===== config.mk =====
export PLATFORM = asap7
export DESIGN_NAME = scaler_step_ctrl
export DESIGN_NICKNAME = d
export VERILOG_FILES = /design/src/rtl/scaler_step_ctrl.sv
export SDC_FILE = /design/constraint.sdc
export NUM_CORES = 1
export LEC_CHECK = 0
export BUFFER_PORTS_ARGS = -buffer_cell BUFx2_ASAP7_75t_R
export CORE_ASPECT_RATIO = 1.1
export CORE_UTILIZATION = 40
export CORNER = TC
export DETAILED_ROUTE_END_ITERATION = 16
export SKIP_LAST_GASP = 1
export SYNTH_ARGS = -nofsm -noshare
export SYNTH_HDL_FRONTEND = slang
export SYNTH_SLANG_ARGS = --single-unit

===== constraint.sdc =====
# times in ps, capacitances in fF
create_clock -name clk -period 520 [get_ports clk]
set_input_delay 78 -clock clk [delete_from_list [all_inputs] [get_ports clk]]
set_output_delay 78 -clock clk [all_outputs]
set_load 2 [all_outputs]

===== src/rtl/scaler_step_ctrl.sv =====
// Horizontal scaler step sequencer: scale_step = in_width*PIXEL_STEP/out_width via a
// restoring divider, applied only at frame start. Option macro: SCALER_STEP_CTRL_ROUND_EN.
module scaler_step_ctrl #(
  parameter int PIXEL_STEP = 4096,
  parameter int WIDTH_BITS = 13,
  parameter int STEP_WIDTH = 16
) (
  input  logic                  clk,
  input  logic                  rst_n,
  input  logic                  cfg_valid,
  output logic                  cfg_ready,
  input  logic [WIDTH_BITS-1:0] cfg_in_width,
  input  logic [WIDTH_BITS-1:0] cfg_out_width,
  input  logic                  de_i,
  input  logic                  vs_i,
  output logic [STEP_WIDTH-1:0] scale_step,
  output logic                  step_upd,
  output logic                  busy,
  output logic                  err
);
  // state    | meaning
  // IDLE     | nothing pending; accepts config, ignores SOF
  // DIV      | one quotient bit per cycle, MSB first
  // WAIT_SOF | result pending until the next frame start

  localparam int LOG2_STEP = $clog2(PIXEL_STEP);
`ifdef SCALER_STEP_CTRL_ROUND_EN
  localparam int NUM_W = WIDTH_BITS + LOG2_STEP + 1;
`else
  localparam int NUM_W = WIDTH_BITS + LOG2_STEP;
`endif
  localparam int CNT_W = $clog2(NUM_W);
  localparam logic [STEP_WIDTH-1:0] STEP_RST = STEP_WIDTH'(PIXEL_STEP);

  typedef enum logic [1:0] {IDLE, DIV, WAIT_SOF} state_e;

  state_e                  state_q;
  logic [NUM_W-1:0]        num_q;
  logic [NUM_W-1:0]        quo_q;
  logic [WIDTH_BITS-1:0]   rem_q;
  logic [WIDTH_BITS-1:0]   out_w_q;
  logic [CNT_W-1:0]        cnt_q;
  logic [STEP_WIDTH-1:0]   pend_q;
  logic [STEP_WIDTH-1:0]   step_q;
  logic                    upd_q;
  logic                    err_q;

  logic                    accept;
  logic                    sof;
  logic [NUM_W-1:0]        num_init;
  logic [WIDTH_BITS:0]     rem_sh;
  logic [WIDTH_BITS:0]     rem_sub;
  logic                    q_bit;
  logic [WIDTH_BITS-1:0]   rem_d;
  logic [NUM_W-1:0]        quo_d;
  logic [STEP_WIDTH-1:0]   pend_d;
  logic                    sat_d;

  assign cfg_ready  = (state_q != DIV);
  assign busy       = (state_q != IDLE);
  assign accept     = cfg_valid && cfg_ready;
  assign sof        = de_i && vs_i;
  assign scale_step = step_q;
  assign step_upd   = upd_q;
  assign err        = err_q;

  always_comb begin
    num_init = NUM_W'({cfg_in_width, {LOG2_STEP{1'b0}}});
`ifdef SCALER_STEP_CTRL_ROUND_EN
    // Half the divisor added up front turns truncation into round-to-nearest.
    num_init = num_init + NUM_W'(cfg_out_width >> 1);
`endif
  end

  always_comb begin
    rem_sh  = {rem_q, num_q[NUM_W-1]};
    rem_sub = rem_sh - {1'b0, out_w_q};
    q_bit   = (rem_sh >= {1'b0, out_w_q});
    rem_d   = q_bit ? rem_sub[WIDTH_BITS-1:0] : rem_sh[WIDTH_BITS-1:0];
    quo_d   = {quo_q[NUM_W-2:0], q_bit};
    sat_d   = 1'b0;
    pend_d  = quo_d[STEP_WIDTH-1:0];
    if (|quo_d[NUM_W-1:STEP_WIDTH]) begin
      pend_d = '1;
      sat_d  = 1'b1;
    end else if (quo_d == '0) begin
      pend_d = STEP_WIDTH'(1);
      sat_d  = 1'b1;
    end
  end

  always_ff @(posedge clk) begin
    if (!rst_n) begin
      state_q <= IDLE;
      num_q   <= '0;
      quo_q   <= '0;
      rem_q   <= '0;
      out_w_q <= '0;
      cnt_q   <= '0;
      pend_q  <= '0;
      step_q  <= STEP_RST;
      upd_q   <= 1'b0;
      err_q   <= 1'b0;
    end else begin
      upd_q <= 1'b0;
      case (state_q)
        IDLE: ;
        DIV: begin
          num_q <= {num_q[NUM_W-2:0], 1'b0};
          rem_q <= rem_d;
          quo_q <= quo_d;
          cnt_q <= cnt_q - 1'b1;
          if (cnt_q == '0) begin
            pend_q  <= pend_d;
            err_q   <= sat_d;
            state_q <= WAIT_SOF;
          end
        end
        WAIT_SOF: begin
          if (sof) begin
            step_q  <= pend_q;
            upd_q   <= 1'b1;
            state_q <= IDLE;
          end
        end
        default: state_q <= IDLE;
      endcase
      // A new config overrides the state decision above (also when SOF hits the same edge).
      if (accept) begin
        out_w_q <= cfg_out_width;
        num_q   <= num_init;
        rem_q   <= '0;
        quo_q   <= '0;
        cnt_q   <= CNT_W'(NUM_W - 1);
        err_q   <= (cfg_out_width == '0);
        state_q <= (cfg_out_width == '0) ? IDLE : DIV;
      end
    end
  end

endmodule


==> impl_metrics.yaml, run 1 <==
run_status:
  status: "finished, final reports clean"
critical_path:
  cpMaxStageDelayCell: "AO21x1"
  ff2ff_path_depth: 11
  crit_family: "compound AO/OA/AOI/OAI gates"
  reg2reg_slack_ps: 102
  critPathMaxFanout: 23
  arrival_ps: 469
  critPathRequiredTime_ps: 571
  crit_type: "register to register"
  reg2reg_from: "num_q[24]"
  cp-end-kind: "register"
  cp_slowest_stage_delay_ps: 95
  rr_endpoint: "rem_q[2]"
  crit_chain: "INVx1, NOR2x1, FAx1, MAJx2, OA21x2, OAI21x1, AO21x1, BUFx3, NOR2x1, AO21x1, AOI21x1"
  cp-start-kind: "register"
  crit_buf_inv: 2
global_route:
  grt_start_max_net_pins: 55
  track_usage: 0.0653
  grt_overflow: 0
  first_global_vias: 4903
  grt_pass1_wl_mm: 2.21
power_and_ir_drop:
  pwr-share-seq: 0.463
  power_density_mw_per_mm2: 7200
  ir_drop_mv: 1.96
  p_comb_frac: 0.269
  clkPwrFrac: 0.267
  p_int_mw: 0.422
  switching_share: 0.304
  p_leak_nw: 70.1
  power_switching_mw: 0.185
  power_mw: 0.607
clock_tree:
  htree_num_levels: 3
  cts-root-buf: "BUFx4"
  clk_latency_ps: 68
  cts_sinks: 104
  cts_buffers: 9
  cts_tree: "done"
  clock_path_buffers: 2
  cts_setup_buffers: 0
  clkSlewWorstSetupHoldPaths_ps: 32
  cts-hold-fix-buffers: 0
  cts.repair.resized: 0
sta:
  slew_violations: 0
  hold_violations: 0
  clock_skew_ps: 5.53
  max_slew_margin: 0.410
  rsz0062_at_grt: "no"
  max_freq_mhz: 2390
  finalSetupViolCount: 0
  tightest_slew_ps: 189
  finalCritPeriodShare: 0.804
  tns_ps: 0
  finalCriticalPeriod_ps: 418
synthesis:
  synth_cell_types: 32
  synth-seq-cells: 104
  avgSynthCellArea_sq_um: 0.133
  synth_top_area_frac: 0.393
  netlist.top_cell.by_area: "DFFHQNx1"
  syn_inst: 578
  synthFlopType: "DFFHQNx1"
  synth_nets: 611
  synth_area_leaders: "DFFHQNx1, OA211x2, AOI211x1"
  ys_seq_area_frac: 0.393
  synth_area_sq_um: 77.1
  async_reset_ff_frac: 0
  ys_warn_count: 1
routing:
  drcViolationCount: 0
  ant_nets: 0
  wl_mm: 1.33
  routedWlPerCell_um: 1.85
  drt_first_pass_iters: 4
  wl_m2_um: 567
  drt_first_iter_violations: 85
  maxUsedRoutingLayer: "M5"
  viasPerCell: 7.05
  m3WireLength_um: 648
  route.m4.wl_um: 75
  dr_total_vias: 5059
cells_and_area:
  antenna_cells: 0
  final_nets: 640
  finalNonFillerCells: 718
  drive_gt1_frac: 0.346
  area_growth_pct: 9.34
  final_common_cell: "DFFHQNx1"
  fill_cells: 955
  final_cell_mix: "DFFHQNx1, OA211x2, INVx1, NAND2x1, BUFx2"
worst_hold_path:
  worstHoldPathCells: 2
  min_from: "cfg_out_width[7]"
  hold_path.class: "primary input to register"
  hold-path-endpoint: "out_w_q[7]"
die:
  design.portCount: 51
  coreArea_sq_um: 189
  num_rows: 53
  fp.dieH_um: 16.6
  fp.dieArea_sq_um: 252
  initial_utilization: 0.409
  die_w_um: 15.2
place:
  portBuffers: 50
  routabilityCongestion: 0.569
  dp.cells: 702
  hpwlAfterDp_um: 924
run:
  max_cap_violations: 0
[per-stage QoR]
stage	cell area [sq um]	setup slack (ps)	utilization	hold slack, ps
4_1_cts	84.3	106	0.447	35.9
6_report	84.3	102	0.447	38.6
3_5_place_dp	81.4	112	0.432	57.1
5_1_grt	84.3	87.9	0.447	33.9
2_1_floorplan	77.1	177	-	55.4
3_3_place_gp	81.4	120	0.432	57.3
[logic make-up (layout without fill, tap and decap cells)]
| logic type | Yosys count | after routing | synth area share |
|---|---|---|---|
| AO/OA/AOI/OAI | 168 | 168 | 0.276 |
| flip-flops | 104 | 104 | 0.393 |
| AND/OR/NAND/NOR | 169 | 169 | 0.198 |
| buffers and inverters | 113 | 147 | 0.0830 |
| XOR/XNOR | 18 | 18 | 0.0378 |
| adder cells (fa/ha/maj) | 6 | 6 | 0.0121 |
[worst max path at each step]
stage / cells after the start / to / start / slack [ps]
3_3_place_gp: 9 / rem_q[2] / rem_q[10] / 120
3_5_place_dp: 11 / rem_q[2] / num_q[24] / 112
2_1_floorplan: 12 / rem_q[9] / num_q[24] / 177
6_report: 11 / rem_q[2] / num_q[24] / 102
4_1_cts: 11 / rem_q[2] / num_q[24] / 106
5_1_grt: 11 / rem_q[2] / num_q[24] / 88
[routing by layer]
layer | vias to the layer above | track usage
M7 | - | 0
M6 | 0 | 0
M5 | 0 | 0.0210
M4 | 29 | 0.0158
M3 | 175 | 0.132
M2 | 2775 | 0.149
M1 | 2080 | -
[synthesized netlist by cell type (all sizes together) (3+ instances only)]
| cell | instances |
|---|---|
| AND2 | 12 |
| AND3 | 31 |
| AND4 | 7 |
| AO21 | 16 |
| AO211 | 3 |
| AO22 | 5 |
| AO32 | 3 |
| AOI21 | 8 |
| AOI211 | 32 |
| BUF | 41 |
| DFFHQN | 104 |
| INV | 72 |
| MAJ | 4 |
| NAND2 | 56 |
| NOR2 | 11 |
| OA21 | 17 |
| OA211 | 77 |
| OAI21 | 3 |
| OR2 | 8 |
| OR3 | 30 |
| OR4 | 9 |
| XNOR2 | 16 |
[power groups by stage]
stage | clock (mW) | sequential [mW] | combinational, mW
3_3_place_gp | 0 | 0.292 | 0.163
4_1_cts | 0.165 | 0.281 | 0.164
2_1_floorplan | 0 | 0.288 | 0.153
3_5_place_dp | 0 | 0.292 | 0.164
5_1_grt | 0.171 | 0.283 | 0.172
6_report | 0.162 | 0.281 | 0.164
[layout make-up]
| type | count | area (sq um) | share of cell area |
|---|---|---|---|
| well taps | 106 | 3.09 | 0.0367 |
| clock inverters | 4 | 1.06 | 0.0126 |
| inverters | 72 | 3.15 | 0.0374 |
| clock buffers | 12 | 1.87 | 0.0221 |
| multi-input cells | 361 | 40.4 | 0.479 |
| flip-flops and latches | 104 | 30.3 | 0.360 |
| repair buffers | 59 | 4.43 | 0.0526 |
[state kept, by name (all words and copies together) (netlist names)]
signal / flops
cnt_q: 5
err: 1
num_q: 13
out_w_q: 13
pend_q: 16
quo_q: 24
rem_q: 13
scale_step: 16
state_q: 2
step_upd: 1
Note: power is estimated with default switching activity, not from simulation.
==> run 2: changes to the inputs <==
- clock period: 520 -> 420 ps (I/O delays scaled with it)
==> run 2 against run 1 <==
  * Combinational power increased by 25%
  * Clock power fell by 5%
  * First-iteration DRC count grew 52%
  * Cell count is 0.42% higher
  * Critical path depth fell by 6
  * Sequential cell count stayed put
  * Sequential share of layout area rose by 0.31 points
  * Via count up 0.83%
  * Largest power group unchanged
  * Highest routed layer unchanged
==> impl_metrics.yaml, run 2 (synthesized netlist as in run 1, its figures left out) <==
run_status:
  status: "finished, final reports clean"
routing:
  routedWlPerCell_um: 1.86
  viasPerCell: 7.07
  drt_first_iter_violations: 129
  drcViolationCount: 0
  drt_first_pass_iters: 4
  ant_nets: 0
  dr_total_vias: 5101
  wl_mm: 1.34
power_and_ir_drop:
  switching_share: 0.321
  p_int_mw: 0.479
  ir_drop_mv: 2.47
  power_density_mw_per_mm2: 8450
  p_leak_nw: 69.7
  clkPwrFrac: 0.218
  p_comb_frac: 0.290
  pwr-share-seq: 0.492
  power_switching_mw: 0.227
clock_tree:
  clk_latency_ps: 67
  cts-hold-fix-buffers: 0
  cts_sinks: 104
  cts.repair.resized: 0
  clkSlewWorstSetupHoldPaths_ps: 31
  clock_path_buffers: 2
  cts-root-buf: "BUFx4"
  htree_num_levels: 3
  cts_tree: "done"
  cts_setup_buffers: 0
  cts_buffers: 9
cells_and_area:
  finalNonFillerCells: 721
  final_common_cell: "DFFHQNx1"
  antenna_cells: 0
  final_nets: 644
  fill_cells: 986
  final_cell_mix: "DFFHQNx1, OA211x2, INVx1, NAND2x1, BUFx2"
  largest_reg_flops: 24
  regMostFlops: "quo_q"
  drive_gt1_frac: 0.350
  area_growth_pct: 8.41
critical_path:
  crit_chain: "INVx1, AND2x2, INVx1, BUFx6f, BUFx2"
  crit_top_cell: "INVx1"
  critPathRequiredTime_ps: 357
  critPathMaxFanout: 24
  reg2reg_slack_ps: 57
  cp_slowest_stage_delay_ps: 58
  arrival_ps: 334
  crit_type: "register to output port"
  cpMaxStageDelayCell: "DFFHQNx1"
  cp-end-kind: "output port"
  cp-start-kind: "register"
die:
  num_rows: 53
  die_w_um: 15.2
  fp.dieArea_sq_um: 252
  fp.dieH_um: 16.6
  initial_utilization: 0.409
  coreArea_sq_um: 189
  design.portCount: 51
sta:
  tns_ps: 0
  hold_violations: 0
  finalCritPeriodShare: 0.944
  finalSetupViolCount: 0
  fin_hold_ws_ps: 24.2
  slew_violations: 0
  tightest_slew_ps: 115
  clock_skew_ps: 5.08
  finalCriticalPeriod_ps: 397
  rsz0062_at_grt: "no"
  max_slew_margin: 0.639
  max_freq_mhz: 2520
global_route:
  track_usage: 0.0654
  grt_overflow: 0
  first_global_vias: 4891
  grt_start_max_net_pins: 39
  grt_pass1_wl_mm: 2.17
run:
  max_cap_violations: 0
place:
  portBuffers: 50
  routabilityCongestion: 0.526
  dp.cells: 706
  hpwlAfterDp_um: 948
worst_hold_path:
  hold_path.class: "primary input to register"
==> run 2: changes by cell type in the layout (fill, tap and decap cells not counted), sizes merged <==
| cell | previous run | this run |
|---|---|---|
| BUF | 71 | 73 |
| INV | 73 | 76 |
| CKINVDC | 3 | 1 |
==> run 2: per-stage QoR <==
step	util	power [mW]	setup slack, ps	cell area (sq um)
2_1_floorplan	-	0.546	77.0	77.1
3_3_place_gp	0.434	0.564	65.7	81.9
3_5_place_dp	0.434	0.565	61.0	81.9
4_1_cts	0.443	0.710	22.3	83.6
5_1_grt	0.443	0.730	2.53	83.6
6_report	0.443	0.706	23.3	83.6
==> run 2: layout make-up <==
class,instances,area (sq um),share of cell area
clock buffer,10,1.04,0.0124
tap,106,3.09,0.0370
clock inverter,5,0.714,0.00855
multi-input combinational,361,40.4,0.483
inverter,72,3.15,0.0377
sequential,104,30.3,0.363
timing repair buffer,63,4.90,0.0586
==> run 2: power by group through the flow <==
stage	Combinational, mW	Sequential, mW	Clock [mW]
4_1_cts	0.205	0.348	0.157
2_1_floorplan	0.189	0.357	0
5_1_grt	0.215	0.349	0.166
3_3_place_gp	0.203	0.360	0
3_5_place_dp	0.205	0.361	0
6_report	0.205	0.348	0.154
==> run 2: metal layers <==
| metal | up-vias | global-route usage | routed length [um] |
|---|---|---|---|
| M1 | 2088 | - | - |
| M2 | 2805 | 0.145 | 554 |
| M3 | 179 | 0.135 | 659 |
| M4 | 29 | 0.0156 | 85 |
| M5 | 0 | 0.0236 | 40 |
| M6 | 0 | 0 | 0 |
| M7 | - | 0 | 0 |
==> run 2: worst paths after layout <==
path	startpoint	endpoint	depth (start not counted)
worst min-delay path	cfg_out_width[2]	out_w_q[2]	2
worst min register to register	num_q[22]	num_q[23]	1
worst max register to register	num_q[24]	rem_q[9]	12
worst max-delay path	state_q[0]	cfg_ready	5
==> run 2: worst max-delay path: cells and delay by family (launching register included) <==
kind	cells	cell delay (ps)
buffers and inverters	4	147
flip-flops	1	58
AND/OR/NAND/NOR	1	54
==> run 3: changes to the inputs <==
- CTS_BUF_LIST: unset -> BUFx4_ASAP7_75t_R BUFx8_ASAP7_75t_R
==> run 3 against run 2 <==
  * Sequential power about the same
  * Via count stayed put
  * Setup slack hardly changed
  * Critical path type unchanged
  * Largest cell class unchanged
  * Register-to-register slack about the same
  * Wire length did not move
  * Cell count unchanged
  * Global-route usage unchanged
  * First-iteration DRC count stayed put
  * Clock-buffer cell count did not move
  * Largest power group unchanged
  * Clock skew hardly changed
==> impl_metrics.yaml, run 3 (synthesized netlist as in run 1, its figures left out) <==
routing:
  ant_nets: 0
  drcViolationCount: 0
  wl_m2_um: 554
  viasPerCell: 7.07
  m3WireLength_um: 659
  dr_total_vias: 5101
  route.m4.wl_um: 85
  wl_mm: 1.34
  drt_first_iter_violations: 129
  drt_first_pass_iters: 4
  routedWlPerCell_um: 1.86
place:
  dp.cells: 706
  portBuffers: 50
  routabilityCongestion: 0.526
  hpwlAfterDp_um: 948
  pre_cts_slack_ps: 61.0
  place_area_sq_um: 81.9
sta:
  finalCritPeriodShare: 0.944
  finalCriticalPeriod_ps: 397
  max_freq_mhz: 2520
  max_slew_margin: 0.639
  clock_skew_ps: 5.08
  rsz0062_at_grt: "no"
  finalSetupViolCount: 0
  setup_slack_ps: 23.3
  tns_ps: 0
  slew_violations: 0
  fin_hold_ws_ps: 24.2
  hold_violations: 0
  tightest_slew_ps: 115
global_route:
  grt_pass1_wl_mm: 2.17
  track_usage: 0.0654
  grt_start_max_net_pins: 39
  first_global_vias: 4891
  grt_overflow: 0
critical_path:
  cpMaxStageDelayCell: "DFFHQNx1"
  critPathMaxFanout: 24
  ff2ff_path_depth: 12
  crit_chain: "INVx1, AND2x2, INVx1, BUFx6f, BUFx2"
  cp-end-kind: "output port"
  crit_cells: 5
  critPathRequiredTime_ps: 357
  crit_buf_inv: 4
  reg2reg_from: "num_q[24]"
  cp_slowest_stage_delay_ps: 58
  cp-startpoint: "state_q[0]"
  crit_type: "register to output port"
  cp-start-kind: "register"
  arrival_ps: 334
  crit_top_cell: "INVx1"
  crit_family: "buffers and inverters"
cells_and_area:
  finalNonFillerCells: 721
  final_common_cell: "DFFHQNx1"
  final_nets: 644
  final_cell_mix: "DFFHQNx1, OA211x2, INVx1, NAND2x1, BUFx2"
  regMostFlops: "quo_q"
  drive_gt1_frac: 0.350
  stdcell_area_sq_um: 83.7
  fill_cells: 985
  largest_reg_flops: 24
  area_growth_pct: 8.49
  fin_util: 0.444
  antenna_cells: 0
worst_hold_path:
  worstHoldPathCells: 2
  hold_path.class: "primary input to register"
  min_from: "cfg_out_width[2]"
power_and_ir_drop:
  p_leak_nw: 69.8
  ir_drop_mv: 2.47
  power_mw: 0.710
  power_density_mw_per_mm2: 8480
clock_tree:
  clock_path_buffers: 2
  clk_latency_ps: 67
  htree_num_levels: 3
  cts_buffers: 9
  cts_sinks: 104
  clkSlewWorstSetupHoldPaths_ps: 31
  cts_tree: "done"
  cts-root-buf: "BUFx4"
  cts-hold-fix-buffers: 0
  cts.repair.resized: 0
  cts_setup_buffers: 0
die:
  design.portCount: 51
  fp.dieH_um: 16.6
  num_rows: 53
  fp.dieArea_sq_um: 252
  initial_utilization: 0.409
  die_w_um: 15.2
  coreArea_sq_um: 189
run_status:
  status: "finished, final reports clean"
run:
  max_cap_violations: 0
[run 3: cell types whose count changed in the layout (fill, tap and decap cells not counted)]
cell	before	now
BUFx8	0	1
BUFx4f	1	0
[run 3: final cells by class]
class | count | area, sq um | share of cell area
repair buffers | 63 | 4.90 | 0.0586
clock inverters | 5 | 0.714 | 0.00854
clock buffers | 10 | 1.09 | 0.0131
multi-input cells | 361 | 40.4 | 0.483
inverters | 72 | 3.15 | 0.0376
well taps | 106 | 3.09 | 0.0369
flip-flops and latches | 104 | 30.3 | 0.362
[run 3: worst reg2reg max path: stages (launching register included)]
cell and delay, ps:
DFFHQNx1 63, INVx1 17, NOR2x1 16, FAx1 26, INVx1 21, FAx1 28
MAJx2 38, OA21x2 28, OA21x2 29, XOR2x2 36, NOR2x1 9, AO21x1 26
AOI21x1 12
[run 3: final timing paths]
path / end / slack (ps)
hold / removal: out_w_q[2] / 24
setup reg to reg: rem_q[9] / 57
hold reg to reg: num_q[23] / 55
setup / recovery: cfg_ready / 23
[run 3: per-layer routing]
metal | up-vias | GRT usage | share of wire
M3 | 179 | 0.135 | 0.49
M2 | 2805 | 0.145 | 0.41
M7 | - | 0 | 0
M4 | 29 | 0.0156 | 0.063
M6 | 0 | 0 | 0
M1 | 2088 | - | -
M5 | 0 | 0.0236 | 0.030
[run 3: power breakdown]
part	switching [mW]	total [mW]	internal [mW]
clock	0.103	0.157	0.0544
combinational	0.103	0.205	0.102
sequential	0.0210	0.348	0.327
total	0.226	0.710	0.483
